Note: the PDK is modified. The flow below ran on IHP SG13G2 with a modified .lib file, in which the cells' delays, pin capacitances and power were randomly rescaled. The results are therefore not those of the original IHP SG13G2. The other PDK files (.lef, .gds, wire RC) are unchanged.

===== src/rtl/serial_to_parallel.sv =====
// Serial-to-parallel deserializer with a one-entry ready/valid output register.
// Define S2P_MSB_FIRST_EN to make the first serial bit land in dout[DATA_WIDTH-1].
module serial_to_parallel #(
  parameter int DATA_WIDTH = 8
) (
  input  logic                  clk,
  input  logic                  rst,
  input  logic                  din,
  input  logic                  din_valid,
  output logic [DATA_WIDTH-1:0] dout,
  output logic                  dout_valid,
  input  logic                  dout_ready,
  output logic                  busy,
  output logic                  frame_err,
  output logic                  overflow
);

  localparam int CW = $clog2(DATA_WIDTH) + 1;
  localparam logic [CW-1:0] LAST_BIT = CW'(DATA_WIDTH - 1);

  typedef enum logic {IDLE, SHIFT} state_e;

  state_e                state_q, state_d;
  logic [CW-1:0]         count_q, count_d;
  logic [DATA_WIDTH-1:0] shift_q, shift_d, shift_in;
  logic [DATA_WIDTH-1:0] dout_q, dout_d;
  logic                  dout_valid_q, dout_valid_d;
  logic                  frame_err_q, frame_err_d;
  logic                  overflow_q, overflow_d;
  logic                  word_done;

`ifdef S2P_MSB_FIRST_EN
  assign shift_in = {shift_q[DATA_WIDTH-2:0], din};
`else
  assign shift_in = {din, shift_q[DATA_WIDTH-1:1]};
`endif

  // NOTE: sequential state uses non-blocking assignments so every register
  // samples the pre-edge values of its neighbours.
  always_ff @(posedge clk or posedge rst) begin
    if (rst) state_q <= IDLE;
    else     state_q <= state_d;
  end

  // NOTE: every variable gets a default first so no path infers a latch.
  always_comb begin
    state_d     = state_q;
    count_d     = count_q;
    shift_d     = shift_q;
    word_done   = 1'b0;
    frame_err_d = 1'b0;
    case (state_q)
      IDLE: begin
        if (din_valid) begin
          shift_d = shift_in;
          count_d = CW'(1);
          state_d = SHIFT;
        end
      end
      SHIFT: begin
        if (din_valid) begin
          shift_d = shift_in;
          if (count_q == LAST_BIT) begin
            count_d   = '0;
            state_d   = IDLE;
            word_done = 1'b1;
          end else begin
            count_d = count_q + CW'(1);
          end
        end else begin
          count_d     = '0;
          state_d     = IDLE;
          frame_err_d = 1'b1;
        end
      end
      default: state_d = IDLE;
    endcase
  end

  // A completed word replaces the held one only if the slot is empty or draining now.
  always_comb begin
    dout_d       = dout_q;
    dout_valid_d = dout_valid_q;
    overflow_d   = 1'b0;
    if (word_done) begin
      if (!dout_valid_q || dout_ready) begin
        dout_d       = shift_in;
        dout_valid_d = 1'b1;
      end else begin
        overflow_d = 1'b1;
      end
    end else if (dout_valid_q && dout_ready) begin
      dout_valid_d = 1'b0;
    end
  end

  always_ff @(posedge clk or posedge rst) begin
    if (rst) begin
      count_q      <= '0;
      shift_q      <= '0;
      dout_q       <= '0;
      dout_valid_q <= 1'b0;
      frame_err_q  <= 1'b0;
      overflow_q   <= 1'b0;
    end else begin
      count_q      <= count_d;
      shift_q      <= shift_d;
      dout_q       <= dout_d;
      dout_valid_q <= dout_valid_d;
      frame_err_q  <= frame_err_d;
      overflow_q   <= overflow_d;
    end
  end

  assign dout       = dout_q;
  assign dout_valid = dout_valid_q;
  assign busy       = (state_q == SHIFT);
  assign frame_err  = frame_err_q;
  assign overflow   = overflow_q;

endmodule


===== config.mk =====
export PLATFORM = ihp-sg13g2
export DESIGN_NAME = serial_to_parallel
export DESIGN_NICKNAME = d
export VERILOG_FILES = /design/src/rtl/serial_to_parallel.sv
export SDC_FILE = /design/constraint.sdc
export NUM_CORES = 1
export LEC_CHECK = 0
export BUFFER_PORTS_ARGS = -buffer_cell sg13g2_buf_2
export CELL_PAD_IN_SITES_DETAIL_PLACEMENT = 0
export CELL_PAD_IN_SITES_GLOBAL_PLACEMENT = 2
export CORE_MARGIN = 18
export CORE_UTILIZATION = 39
export DETAILED_ROUTE_END_ITERATION = 12
export LIB_FILES = /design/modified/sg13g2_stdcell_typ_1p20V_25C.lib
export MAX_ROUTING_LAYER = Metal4
export PLACE_DENSITY_LB_ADDON = 0.15
export SETUP_SLACK_MARGIN = 0.3
export SLEW_MARGIN = 20
export SYNTH_ARGS = -nofsm -noshare
export SYNTH_HDL_FRONTEND = slang
export SYNTH_SLANG_ARGS = --single-unit

===== constraint.sdc =====
create_clock -name clk -period 1.22 [get_ports clk]
set_input_delay 0.122 -clock clk [delete_from_list [all_inputs] [get_ports clk]]
set_output_delay 0.122 -clock clk [all_outputs]
set_load 0.03 [all_outputs]

===== ihp-sg13g2_excerpts/config.mk =====
# Excerpt of ihp-sg13g2/config.mk
# A value set with ?= is a default, which the design's own settings replace.
export DONT_USE_CELLS += \
sg13g2_lgcp_1 \
sg13g2_sighold \
sg13g2_slgcp_1 \
sg13g2_dfrbp_2
export IO_PLACER_V ?= Metal2
export IO_PLACER_H ?= Metal3
export CORE_MARGIN ?= 17.5
export PLACE_DENSITY ?= 0.65
export MIN_ROUTING_LAYER    ?= Metal2
export MAX_ROUTING_LAYER    ?= Metal5

===== ihp-sg13g2_excerpts/tech.lef =====
# Excerpt of ihp-sg13g2/lef/sg13g2_tech.lef
LAYER Metal2
  TYPE ROUTING ;
  DIRECTION VERTICAL ;
  PITCH 0.48 ;
  WIDTH 0.20 ;
END Metal2
LAYER Metal3
  TYPE ROUTING ;
  DIRECTION HORIZONTAL ;
  PITCH 0.42 ;
  WIDTH 0.20 ;
END Metal3
LAYER Metal4
  TYPE ROUTING ;
  DIRECTION VERTICAL ;
  PITCH 0.48 ;
  WIDTH 0.20 ;
END Metal4
LAYER Metal5
  TYPE ROUTING ;
  DIRECTION HORIZONTAL ;
  PITCH 0.42 ;
  WIDTH 0.20 ;
END Metal5
# Excerpt of ihp-sg13g2/lef/sg13g2_stdcell.lef
SITE CoreSite
  CLASS CORE ;
  SIZE 0.48 BY 3.78 ;
END CoreSite

===== ihp-sg13g2_excerpts/setRC.tcl =====
# Excerpt of ihp-sg13g2/setRC.tcl
# kohm/um and pF/um, for estimates until the routed wires are extracted.
set_layer_rc -layer Metal2 -resistance 2.53519E-03 -capacitance 1.69121E-04
set_layer_rc -layer Metal3 -resistance 1.54329E-03 -capacitance 1.82832E-04
set_layer_rc -layer Metal4 -resistance 6.31424E-04 -capacitance 1.66454E-04
set_layer_rc -layer Metal5 -resistance 6.84051E-04 -capacitance 8.57431E-05
set_wire_rc -signal -resistance 2.07259E-03 -capacitance 1.73072E-04
set_wire_rc -clock -resistance 2.48603E-03 -capacitance 1.44812E-04

===== ihp-sg13g2_excerpts/modified/cells.lib =====
/* modified .lib: these are not the original PDK's values */
/* Excerpt of the modified library that the flow read. It holds, for a selection of cell families,
   the type with the most total area after synthesis. It also covers part of the worst setup path
   after layout. Some of that path's arcs have their delay table, with only the index points near
   the path's slews and loads. Of an arc's conditions, only those that set its delay on the path are
   kept. Further tables are examples, with their first few index points only. Other cells,
   attributes and tables are omitted. */
/* /design/modified/sg13g2_stdcell_typ_1p20V_25C.lib (modified) */
library (sg13g2_stdcell_typ_1p20V_25C) {
  delay_model : table_lookup;
  capacitive_load_unit (1,pf);
  leakage_power_unit : "1pW";
  time_unit : "1ns";
  voltage_unit : "1V";
  nom_voltage : 1.2;
  power_lut_template (POWER_7x7ds1) {
    variable_1 : input_transition_time;
    variable_2 : total_output_net_capacitance;
  }
  lu_table_template (TIMING_DELAY_7x7ds1) {
    variable_1 : input_net_transition;
    variable_2 : total_output_net_capacitance;
  }
  power_lut_template (passive_POWER_7x1ds1) {
    variable_1 : input_transition_time;
  }
  cell (sg13g2_a21oi_1) {
    area : 9.072;
    cell_leakage_power : 42.3565;
    pin (Y) {
      direction : "output";
      function : "!((A1*A2)+B1)";
      max_capacitance : 0.3;
      timing () {
        related_pin : "A1";
        timing_sense : negative_unate;
        timing_type : combinational;
        cell_rise (TIMING_DELAY_7x7ds1) {
          index_1 ("0.0186, 0.0966, 0.174");
          index_2 ("0.001, 0.0234, 0.039");
          values ( \
            "0.0403428, 0.153685, 0.231113", \
            "0.0624771, 0.181599, 0.259392", \
            "0.0745935, 0.205069, 0.283852" \
          );
        }
      }
    }
    pin (A1) {
      direction : "input";
      capacitance : 0.00388796;
    }
    pin (A2) {
      direction : "input";
      capacitance : 0.00393384;
    }
    pin (B1) {
      direction : "input";
      capacitance : 0.00371299;
    }
  }
  cell (sg13g2_and3_2) {
    area : 12.7008;
    cell_leakage_power : 172.653;
    pin (X) {
      direction : "output";
      function : "(A*B*C)";
      max_capacitance : 0.6;
      timing () {
        related_pin : "A";
        timing_sense : positive_unate;
        timing_type : combinational;
        cell_rise (TIMING_DELAY_7x7ds1) {
          index_1 ("0.0186, 0.0966, 0.174");
          index_2 ("0.001, 0.0468, 0.078");
          values ( \
            "0.0952502, 0.170543, 0.20945", \
            "0.124683, 0.200543, 0.239168", \
            "0.148027, 0.225215, 0.263955" \
          );
        }
      }
    }
    pin (A) {
      direction : "input";
      capacitance : 0.00316753;
    }
    pin (B) {
      direction : "input";
      capacitance : 0.00312971;
    }
    pin (C) {
      direction : "input";
      capacitance : 0.00313452;
    }
  }
  cell (sg13g2_buf_4) {
    area : 14.5152;
    cell_leakage_power : 229.401;
    pin (X) {
      direction : "output";
      function : "A";
      max_capacitance : 1.2;
    }
    pin (A) {
      direction : "input";
      capacitance : 0.00440556;
    }
  }
  cell (sg13g2_buf_8) {
    area : 23.5872;
    pin (X) {
      direction : "output";
      function : "A";
      max_capacitance : 2.4;
      timing () {
        related_pin : "A";
        timing_sense : positive_unate;
        timing_type : combinational;
        cell_fall (TIMING_DELAY_7x7ds1) {
          index_1 ("0.0186, 0.0966, 0.174, 0.3294");
          index_2 ("0.001, 0.1872, 0.312");
          values ( \
            "0.0832139, 0.169731, 0.216879", \
            "0.132261, 0.220375, 0.267602", \
            "0.164917, 0.255887, 0.303134", \
            "0.21209, 0.309512, 0.356838" \
          );
        }
      }
    }
    pin (A) {
      direction : "input";
      capacitance : 0.0101933;
    }
  }
  cell (sg13g2_dfrbpq_1) {
    area : 48.9888;
    cell_leakage_power : 204.206;
    pin (Q) {
      direction : "output";
      function : "IQ";
      max_capacitance : 0.3;
    }
    pin (CLK) {
      direction : "input";
      capacitance : 0.00235423;
      internal_power () {
        rise_power (passive_POWER_7x1ds1) {
          index_1 ("0.0186, 0.0966, 0.174");
          values ( \
            "0.0161283, 0.0155643, 0.0156029" \
          );
        }
      }
    }
    pin (D) {
      direction : "input";
      capacitance : 0.00120668;
    }
    pin (RESET_B) {
      direction : "input";
      capacitance : 0.00432366;
    }
    ff (IQ,IQN) {
      clear : "RESET_B'";
      clocked_on : "CLK";
      next_state : "D";
    }
  }
  cell (sg13g2_dfrbpq_2) {
    area : 50.8032;
    pin (Q) {
      direction : "output";
      function : "IQ";
      max_capacitance : 0.6;
      timing () {
        related_pin : "CLK";
        timing_sense : non_unate;
        timing_type : rising_edge;
        cell_rise (TIMING_DELAY_7x7ds1) {
          index_1 ("0.0186, 0.0966");
          index_2 ("0.001, 0.0468, 0.078");
          values ( \
            "0.204324, 0.291879, 0.345021", \
            "0.250134, 0.337678, 0.390779" \
          );
        }
      }
    }
    pin (CLK) {
      direction : "input";
      capacitance : 0.0023622;
    }
    pin (D) {
      direction : "input";
      capacitance : 0.00120979;
    }
    pin (RESET_B) {
      direction : "input";
      capacitance : 0.00436111;
    }
    ff (IQ,IQN) {
      clear : "RESET_B'";
      clocked_on : "CLK";
      next_state : "D";
    }
  }
  cell (sg13g2_inv_1) {
    area : 5.4432;
    cell_leakage_power : 44.1022;
    pin (Y) {
      direction : "output";
      function : "!(A)";
      max_capacitance : 0.3;
      timing () {
        related_pin : "A";
        timing_sense : negative_unate;
        timing_type : combinational;
        cell_rise (TIMING_DELAY_7x7ds1) {
          index_1 ("0.0186, 0.0966, 0.174");
          index_2 ("0.001, 0.0234");
          values ( \
            "0.0197421, 0.081501", \
            "0.0382401, 0.122284", \
            "0.0474809, 0.154589" \
          );
        }
      }
    }
    pin (A) {
      direction : "input";
      capacitance : 0.00246601;
    }
  }
  cell (sg13g2_mux2_1) {
    area : 18.144;
    cell_leakage_power : 98.5356;
    pin (X) {
      direction : "output";
      function : "(!S*A0)+(S*A1)";
      max_capacitance : 0.3;
      timing () {
        related_pin : "S";
        timing_sense : negative_unate;
        timing_type : combinational;
        when : "(A0 * !A1)";
        cell_rise (TIMING_DELAY_7x7ds1) {
          index_1 ("0.0186, 0.0966");
          index_2 ("0.001, 0.0234");
          values ( \
            "0.156009, 0.249485", \
            "0.200965, 0.294582" \
          );
        }
      }
      internal_power () {
        related_pin : "S";
        rise_power (POWER_7x7ds1) {
          index_1 ("0.0186, 0.0966, 0.174");
          index_2 ("0.001, 0.0234");
          values ( \
            "0.0138875, 0.0144698", \
            "0.0137477, 0.0143005", \
            "0.0137, 0.0141444" \
          );
        }
      }
    }
    pin (A0) {
      direction : "input";
      capacitance : 0.00244688;
    }
    pin (A1) {
      direction : "input";
      capacitance : 0.00253846;
    }
    pin (S) {
      direction : "input";
      capacitance : 0.00444427;
    }
  }
  cell (sg13g2_nand2_1) {
    area : 7.2576;
    cell_leakage_power : 48.7474;
    pin (Y) {
      direction : "output";
      function : "!(A*B)";
      max_capacitance : 0.3;
      internal_power () {
        related_pin : "B";
        rise_power (POWER_7x7ds1) {
          index_1 ("0.0186, 0.0966");
          index_2 ("0.001, 0.0234");
          values ( \
            "0.00257032, 0.00276473", \
            "0.00236931, 0.00258536" \
          );
        }
      }
    }
    pin (A) {
      direction : "input";
      capacitance : 0.0031168;
    }
    pin (B) {
      direction : "input";
      capacitance : 0.00321637;
    }
  }
  cell (sg13g2_nand4_1) {
    area : 10.8864;
    pin (Y) {
      direction : "output";
      function : "!(A*B*C*D)";
      max_capacitance : 0.3;
      timing () {
        related_pin : "D";
        timing_sense : negative_unate;
        timing_type : combinational;
        cell_fall (TIMING_DELAY_7x7ds1) {
          index_1 ("0.0186, 0.0966, 0.174");
          index_2 ("0.001, 0.0234, 0.039");
          values ( \
            "0.0754902, 0.23741, 0.348929", \
            "0.0990025, 0.263886, 0.375734", \
            "0.115115, 0.285227, 0.397564" \
          );
        }
      }
    }
    pin (A) {
      direction : "input";
      capacitance : 0.00310071;
    }
    pin (B) {
      direction : "input";
      capacitance : 0.00325117;
    }
    pin (C) {
      direction : "input";
      capacitance : 0.0032714;
    }
    pin (D) {
      direction : "input";
      capacitance : 0.00323929;
    }
  }
  cell (sg13g2_nor2_1) {
    area : 7.2576;
    cell_leakage_power : 63.8511;
    pin (Y) {
      direction : "output";
      function : "!(A+B)";
      max_capacitance : 0.3;
    }
    pin (A) {
      direction : "input";
      capacitance : 0.0035576;
    }
    pin (B) {
      direction : "input";
      capacitance : 0.0034153;
    }
  }
  cell (sg13g2_nor2b_2) {
    area : 12.7008;
    pin (Y) {
      direction : "output";
      function : "!(A+!B_N)";
      max_capacitance : 0.6;
      timing () {
        related_pin : "B_N";
        timing_sense : positive_unate;
        timing_type : combinational;
        cell_rise (TIMING_DELAY_7x7ds1) {
          index_1 ("0.0186, 0.0966");
          index_2 ("0.001, 0.0468, 0.078");
          values ( \
            "0.0738439, 0.201143, 0.285553", \
            "0.109589, 0.236999, 0.321677" \
          );
        }
      }
    }
    pin (A) {
      direction : "input";
      capacitance : 0.00663583;
    }
    pin (B_N) {
      direction : "input";
      capacitance : 0.00313615;
    }
  }
  cell (sg13g2_o21ai_1) {
    area : 9.072;
    cell_leakage_power : 60.7872;
    pin (Y) {
      direction : "output";
      function : "!((A1+A2)*B1)";
      max_capacitance : 0.3;
      timing () {
        related_pin : "A1";
        timing_sense : negative_unate;
        timing_type : combinational;
        cell_rise (TIMING_DELAY_7x7ds1) {
          index_1 ("0.0186, 0.0966, 0.174");
          index_2 ("0.001, 0.0234");
          values ( \
            "0.0474575, 0.158775", \
            "0.0676973, 0.181783", \
            "0.0808576, 0.201473" \
          );
        }
      }
    }
    pin (A1) {
      direction : "input";
      capacitance : 0.00421444;
    }
    pin (A2) {
      direction : "input";
      capacitance : 0.00417575;
    }
    pin (B1) {
      direction : "input";
      capacitance : 0.00401204;
    }
  }
  cell (sg13g2_or2_1) {
    area : 9.072;
    cell_leakage_power : 64.3412;
    pin (X) {
      direction : "output";
      function : "(A+B)";
      max_capacitance : 0.3;
      timing () {
        related_pin : "A";
        timing_sense : positive_unate;
        timing_type : combinational;
        cell_rise (TIMING_DELAY_7x7ds1) {
          index_1 ("0.0186, 0.0966, 0.174");
          index_2 ("0.001, 0.0234, 0.039");
          values ( \
            "0.074404, 0.16149, 0.218822", \
            "0.12346, 0.211237, 0.268638", \
            "0.155096, 0.24402, 0.301368" \
          );
        }
      }
    }
    pin (A) {
      direction : "input";
      capacitance : 0.0021725;
    }
    pin (B) {
      direction : "input";
      capacitance : 0.00202147;
    }
  }
  cell (sg13g2_xnor2_1) {
    area : 14.5152;
    cell_leakage_power : 140.232;
    pin (Y) {
      direction : "output";
      function : "!(A^B)";
      max_capacitance : 0.3;
      timing () {
        related_pin : "A";
        timing_sense : non_unate;
        timing_type : combinational;
        cell_rise (TIMING_DELAY_7x7ds1) {
          index_1 ("0.0186, 0.0966, 0.174");
          index_2 ("0.001, 0.0234");
          values ( \
            "0.0543961, 0.186415", \
            "0.0819378, 0.218583", \
            "0.0990472, 0.246367" \
          );
        }
      }
    }
    pin (A) {
      direction : "input";
      capacitance : 0.00663371;
    }
    pin (B) {
      direction : "input";
      capacitance : 0.00600421;
    }
  }
}

Results with the modified .lib:
# == Word-level counts from Yosys, hierarchy flattened ==
# Index checks and enable logic that the tools add are counted.
# op_classes
n_addsub,1
multipliers,0
n_div,0
order_cmp,0
eq_ne,3
shifts,0
mux,19
bitwise,1
reduce_logical,6
# op_table
op,count
$mux W1,13
$mux W4,3
$mux W8,1
$pmux W4 S2,1
$add A4 B1 Y4 const B,1
$eq A4 B3 Y1 const B,1
$reduce_and A2 Y1,2
$ne A2 B1 Y1 const B,1
$ne A2 B2 Y1 const B,1
$pmux W1 S2,1
$reduce_bool A2 Y1,1
$logic_and A1 B1 Y1,1
$logic_not A1 Y1,1
$logic_or A1 B1 Y1,1
$not A1 Y1,1
# word_totals
reg_bits,24
latchBits,0
mem_bits_rw,0
rom_bits,0
input_bits,5
out_inout_bits,12
word_cells,37
n_memories,0

# == Longest topological paths before layout ==
# logic_depth
word_depth,6
depth_mapped,4
ltp_nobuf,3

# == Least setup slack after synthesis ==
# No wires, ideal clock.
# synth_path
kind,flip-flop to flip-flop
startpoint,reg state_q (netlist: busy)
endpoint,reg dout_q[0] (netlist: dout[0])
setup_time_ps,151
arrival_ps,964
required_time_ps,1069
setup_slack_ps,106
stages_incl_launch_ff,5
n_path_buf,1
synth_period_minus_slack_ps,1114
cell_sequence,dfrbpq_1 -> nor2b_2 -> nand4_1 -> buf_4 -> mux2_1
# synth_via
elab_chain_cells,2
# synth_lines
element,line_no,source
from (decl),23,"state_e state_q, state_d;"
from (signal assigned),42,else state_q <= state_d;
$mux W1,52,case (state_q)
$reduce_and A2 Y1 (no line),-,
to (signal assigned),108,dout_q <= dout_d;
to (decl),26,"logic [DATA_WIDTH-1:0] dout_q, dout_d;"
# No other way between the ends.
# A chain may end at the register's enable or synchronous reset.

# == Worst setup path after layout ==
# Same ends and word-level chain as after synthesis.

# == Cells and area after synthesis, for the excerpt's cell types ==
# synth_cells_by_type
cell_type,count,area_um2
dfrbpq_1,23,1126.7
mux2_1,15,272.2
nand2_1,5,36.3
o21ai_1,3,27.2
nor2_1,3,21.8
a21oi_1,2,18.1
buf_4,1,14.5
xnor2_1,1,14.5
and3_2,1,12.7
nor2b_2,1,12.7
inv_1,2,10.9
nand4_1,1,10.9
or2_1,1,9.1
other types (6),6,58.1
total,65,1645.7

# == Cell delays on the worst setup path of the routed design ==
# With extracted wires. A load is pins plus wire; the timer also models wire resistance, so a delay can differ from the table's value at that load.
# layout_launch
kind,flip-flop to flip-flop
launch_clock_arrival_ns,0.2715
# layout_path_arcs
cell_type,pins,edge_in_out,input_wire_delay_ns,input_transition_ns,load_cap_pF,cell_delay_ns
dfrbpq_2,CLK -> Q,rise -> rise,0.0000,0.0798,0.0086,0.2547
nor2b_2,B_N -> Y,rise -> rise,0.0001,0.0394,0.0092,0.1062
nand4_1,D -> Y,rise -> fall,0.0001,0.0564,0.0110,0.1600
buf_8,A -> X,fall -> fall,0.0001,0.1419,0.0513,0.1751
mux2_1,S -> X,fall -> rise,0.0007,0.0494,0.0020,0.1779
# layout_capture
arrival_ns,1.1464
required_time_ns,1.3461
setup_slack_ns,0.1997

Results with the modified .lib:
==> out/results.txt <==
Outcome -> complete, no violations
WHS Path Cells -> 3
Total global routing overflow -> 0
Placed Cells -> 85
Fin. Hold Viols -> 0
CTS buffer count -> 5
Site Rows -> 16
Worst-path clk slew -> 80 ps
Simple logic cell fraction of the synthesized area -> 8.49%
Fin crit period -> 1020 ps
CTS root buf -> buf_2
Netlist cell types -> 19
Boundary pin count -> 17
YS warnings -> 1
Post-synth top area cell -> dfrbpq_1
Tcrit/Tclk final -> 83.6%
Final Core Density -> 50.9%
Synth-to-layout area growth -> 20.4%
Via-per-instance ratio -> 5.36
Synth top area share -> 68.5%
Total power -> 2.06 mW
DRC -> 0
Clock sink count -> 23
Number of nets in the layout -> 104
# fillers -> 223
Mux share of post-synthesis cell area -> 16.5%
Commonest cells post-synth -> dfrbpq_1, mux2_1, nand2_1
Top-count cell post-synth -> dfrbpq_1
Worst slew margin -> 89.2%
Setup TNS -> 0 ps
Reg2reg setup slack -> 200 ps
Kind of critical path -> flip-flop to flip-flop
Startpoint Class -> flip-flop
Final ANT Viol Nets -> 0
Fmax -> 0.980 GHz
Hold Path Sink -> overflow
Final Non-Filler Cells -> 100
RD Place Congestion -> 0.579
# Taps -> 0
RSZ-0062 raised after global routing -> true
Required time worst endpoint -> 1350 ps
Vias in the first global route -> 644
Flops & latches, synth -> 23
Die Area -> 10200 um^2
Post-placement cell area -> 1820 um^2
Max-Cap Viols -> 0
CTS tree -> done
Max-fanout violation count -> 0
Via count -> 536
Fin Clk Skew -> 12.0 ps
Initial antenna violation count -> 0
Data arrival, critical path -> 1150 ps
Worst Tran Pin Value -> 272 ps
DRT iter0 DRCs -> 16
Hold Startpoint -> dout_ready
Leak -> 56.9 nW
Initial Util -> 42.3%
PwrDens -> 1040 nW/um^2
Port Buffers -> 16
Post-DP HPWL -> 1.70 mm
Crit-path max FO -> 8
Part of the Yosys area used for sequential elements -> 68.5%
Drt first pass iters -> 3
CTS H-tree lvls -> 2
Mapped cell area -> 1650 um^2
Reg-to-Reg End -> dout[0]
Cells after synthesis -> 65
Total core area -> 3890 um^2
Peak supply drop -> 0.00757 V
Die X -> 101 um
CTS Buffer Depth -> 2
Largest family of logic cells by synthesized area -> multiplexers
Global-route wire length before repair -> 3.96 mm
Final Max Tran Viols -> 0
Avg Cell Area, Syn -> 25.3 um^2
Total GRT Usage -> 5.17%
Share of post-route cells with drive strength above 1 -> 30.0%
Die H -> 101 um
Final wirelength -> 2.35 mm
FF-to-FF Start -> busy
Ranking of synthesized cells by area -> dfrbpq_1, mux2_1, nand2_1, o21ai_1, nor2_1
Compound-cell area share of the yosys netlist -> 2.76%
CTS Hold Bufs -> 0
Final setup violation count -> 0
Reg2reg path depth -> 4
CP endpoint kind -> flip-flop
Largest net degree at the start of global routing -> 9
Hold Crit Class -> input pin to flip-flop
Post-synthesis xor/xnor area fraction -> 1.76%
ANT cells -> 0
Most used DFF post-synth -> dfrbpq_1
Worst-Skew Late Latency -> 270 ps
Synthesized Nets -> 70
Post-route cell area -> 1980 um^2
WL/cell -> 23.5 um
[metrics by stage]
step	hold slack (ps)	setup WS (ps)
floorplan	249	217
global placement	319	154
detailed placement	327	121
CTS	69.9	199
global route	53.2	131
finish	87.0	200
[area by class of cell]
cell class / count / area, um^2 / area share [%]
Clock buffer: 5 / 45.4 / 2.29
Clock inverter: 3 / 16.3 / 0.824
Inverter: 2 / 10.9 / 0.549
Multi-Input combinational cell: 38 / 486 / 24.5
Sequential cell: 23 / 1130 / 57.1
Timing Repair Buffer: 29 / 290 / 14.7
[cells by family after synthesis]
kind of cell / Yosys count
AND/OR/NAND/NOR: 16
multiplexers: 15
AO/OA/AOI/OAI: 5
flip-flops: 23
XOR/XNOR: 2
buffers and inverters: 4
[state kept, by name, indices dropped and copies added (netlist names)]
name / flops
busy: 1
count_q: 4
dout: 8
dout_valid: 1
frame_err: 1
overflow: 1
shift_q: 7
[placed cells by master, fill, tap and decap left out]
cell / instances
or2_1: 1
buf_8: 3
o21ai_1: 3
dfrbpq_2: 3
and3_2: 1
buf_2: 22
nand2_1: 5
nor2b_1: 1
nor2_1: 3
nand2b_1: 1
xor2_1: 1
xnor2_1: 1
a21oi_1: 2
nor2b_2: 1
mux2_1: 15
nand4_1: 1
buf_1: 9
nand3_1: 1
inv_1: 5
dfrbpq_1: 20
and2_1: 1
[worst max path at each step]
stage          slack, ps       start      end  cells after the start
4_1_cts              200        busy  dout[0]                      4
3_3_place_gp         150  count_q[2]  dout[0]                      4
5_1_grt              130        busy  dout[0]                      4
6_report             200        busy  dout[0]                      4
2_1_floorplan        220        busy  dout[0]                      4
3_5_place_dp         120  count_q[1]  dout[7]                      4
[layer usage]
metal   GRT usage [%]  wire length (um)
Metal2           9.07              1270
Metal3           6.11              1080
Metal4              0                 2
Metal5              -                 0
[where the power goes]
group	switching, mW	internal (mW)
registers	0.0291	1.63
clock network	0.143	0.101
logic	0.0628	0.0976
[critical path, stage by stage (launching register included)]
cell and delay [ps]:
dfrbpq_2 250, nor2b_2 110, nand4_1 160, buf_8 180, mux2_1 180
[timing repair]
item | in CTS | in global routing
setup endpoints to repair | 8 | 11
gates resized for setup | 4 | 3
pin swaps | 2 | 0
setup buffers | 7 | 0
No activity file was read; power rests on OpenSTA's default activity.
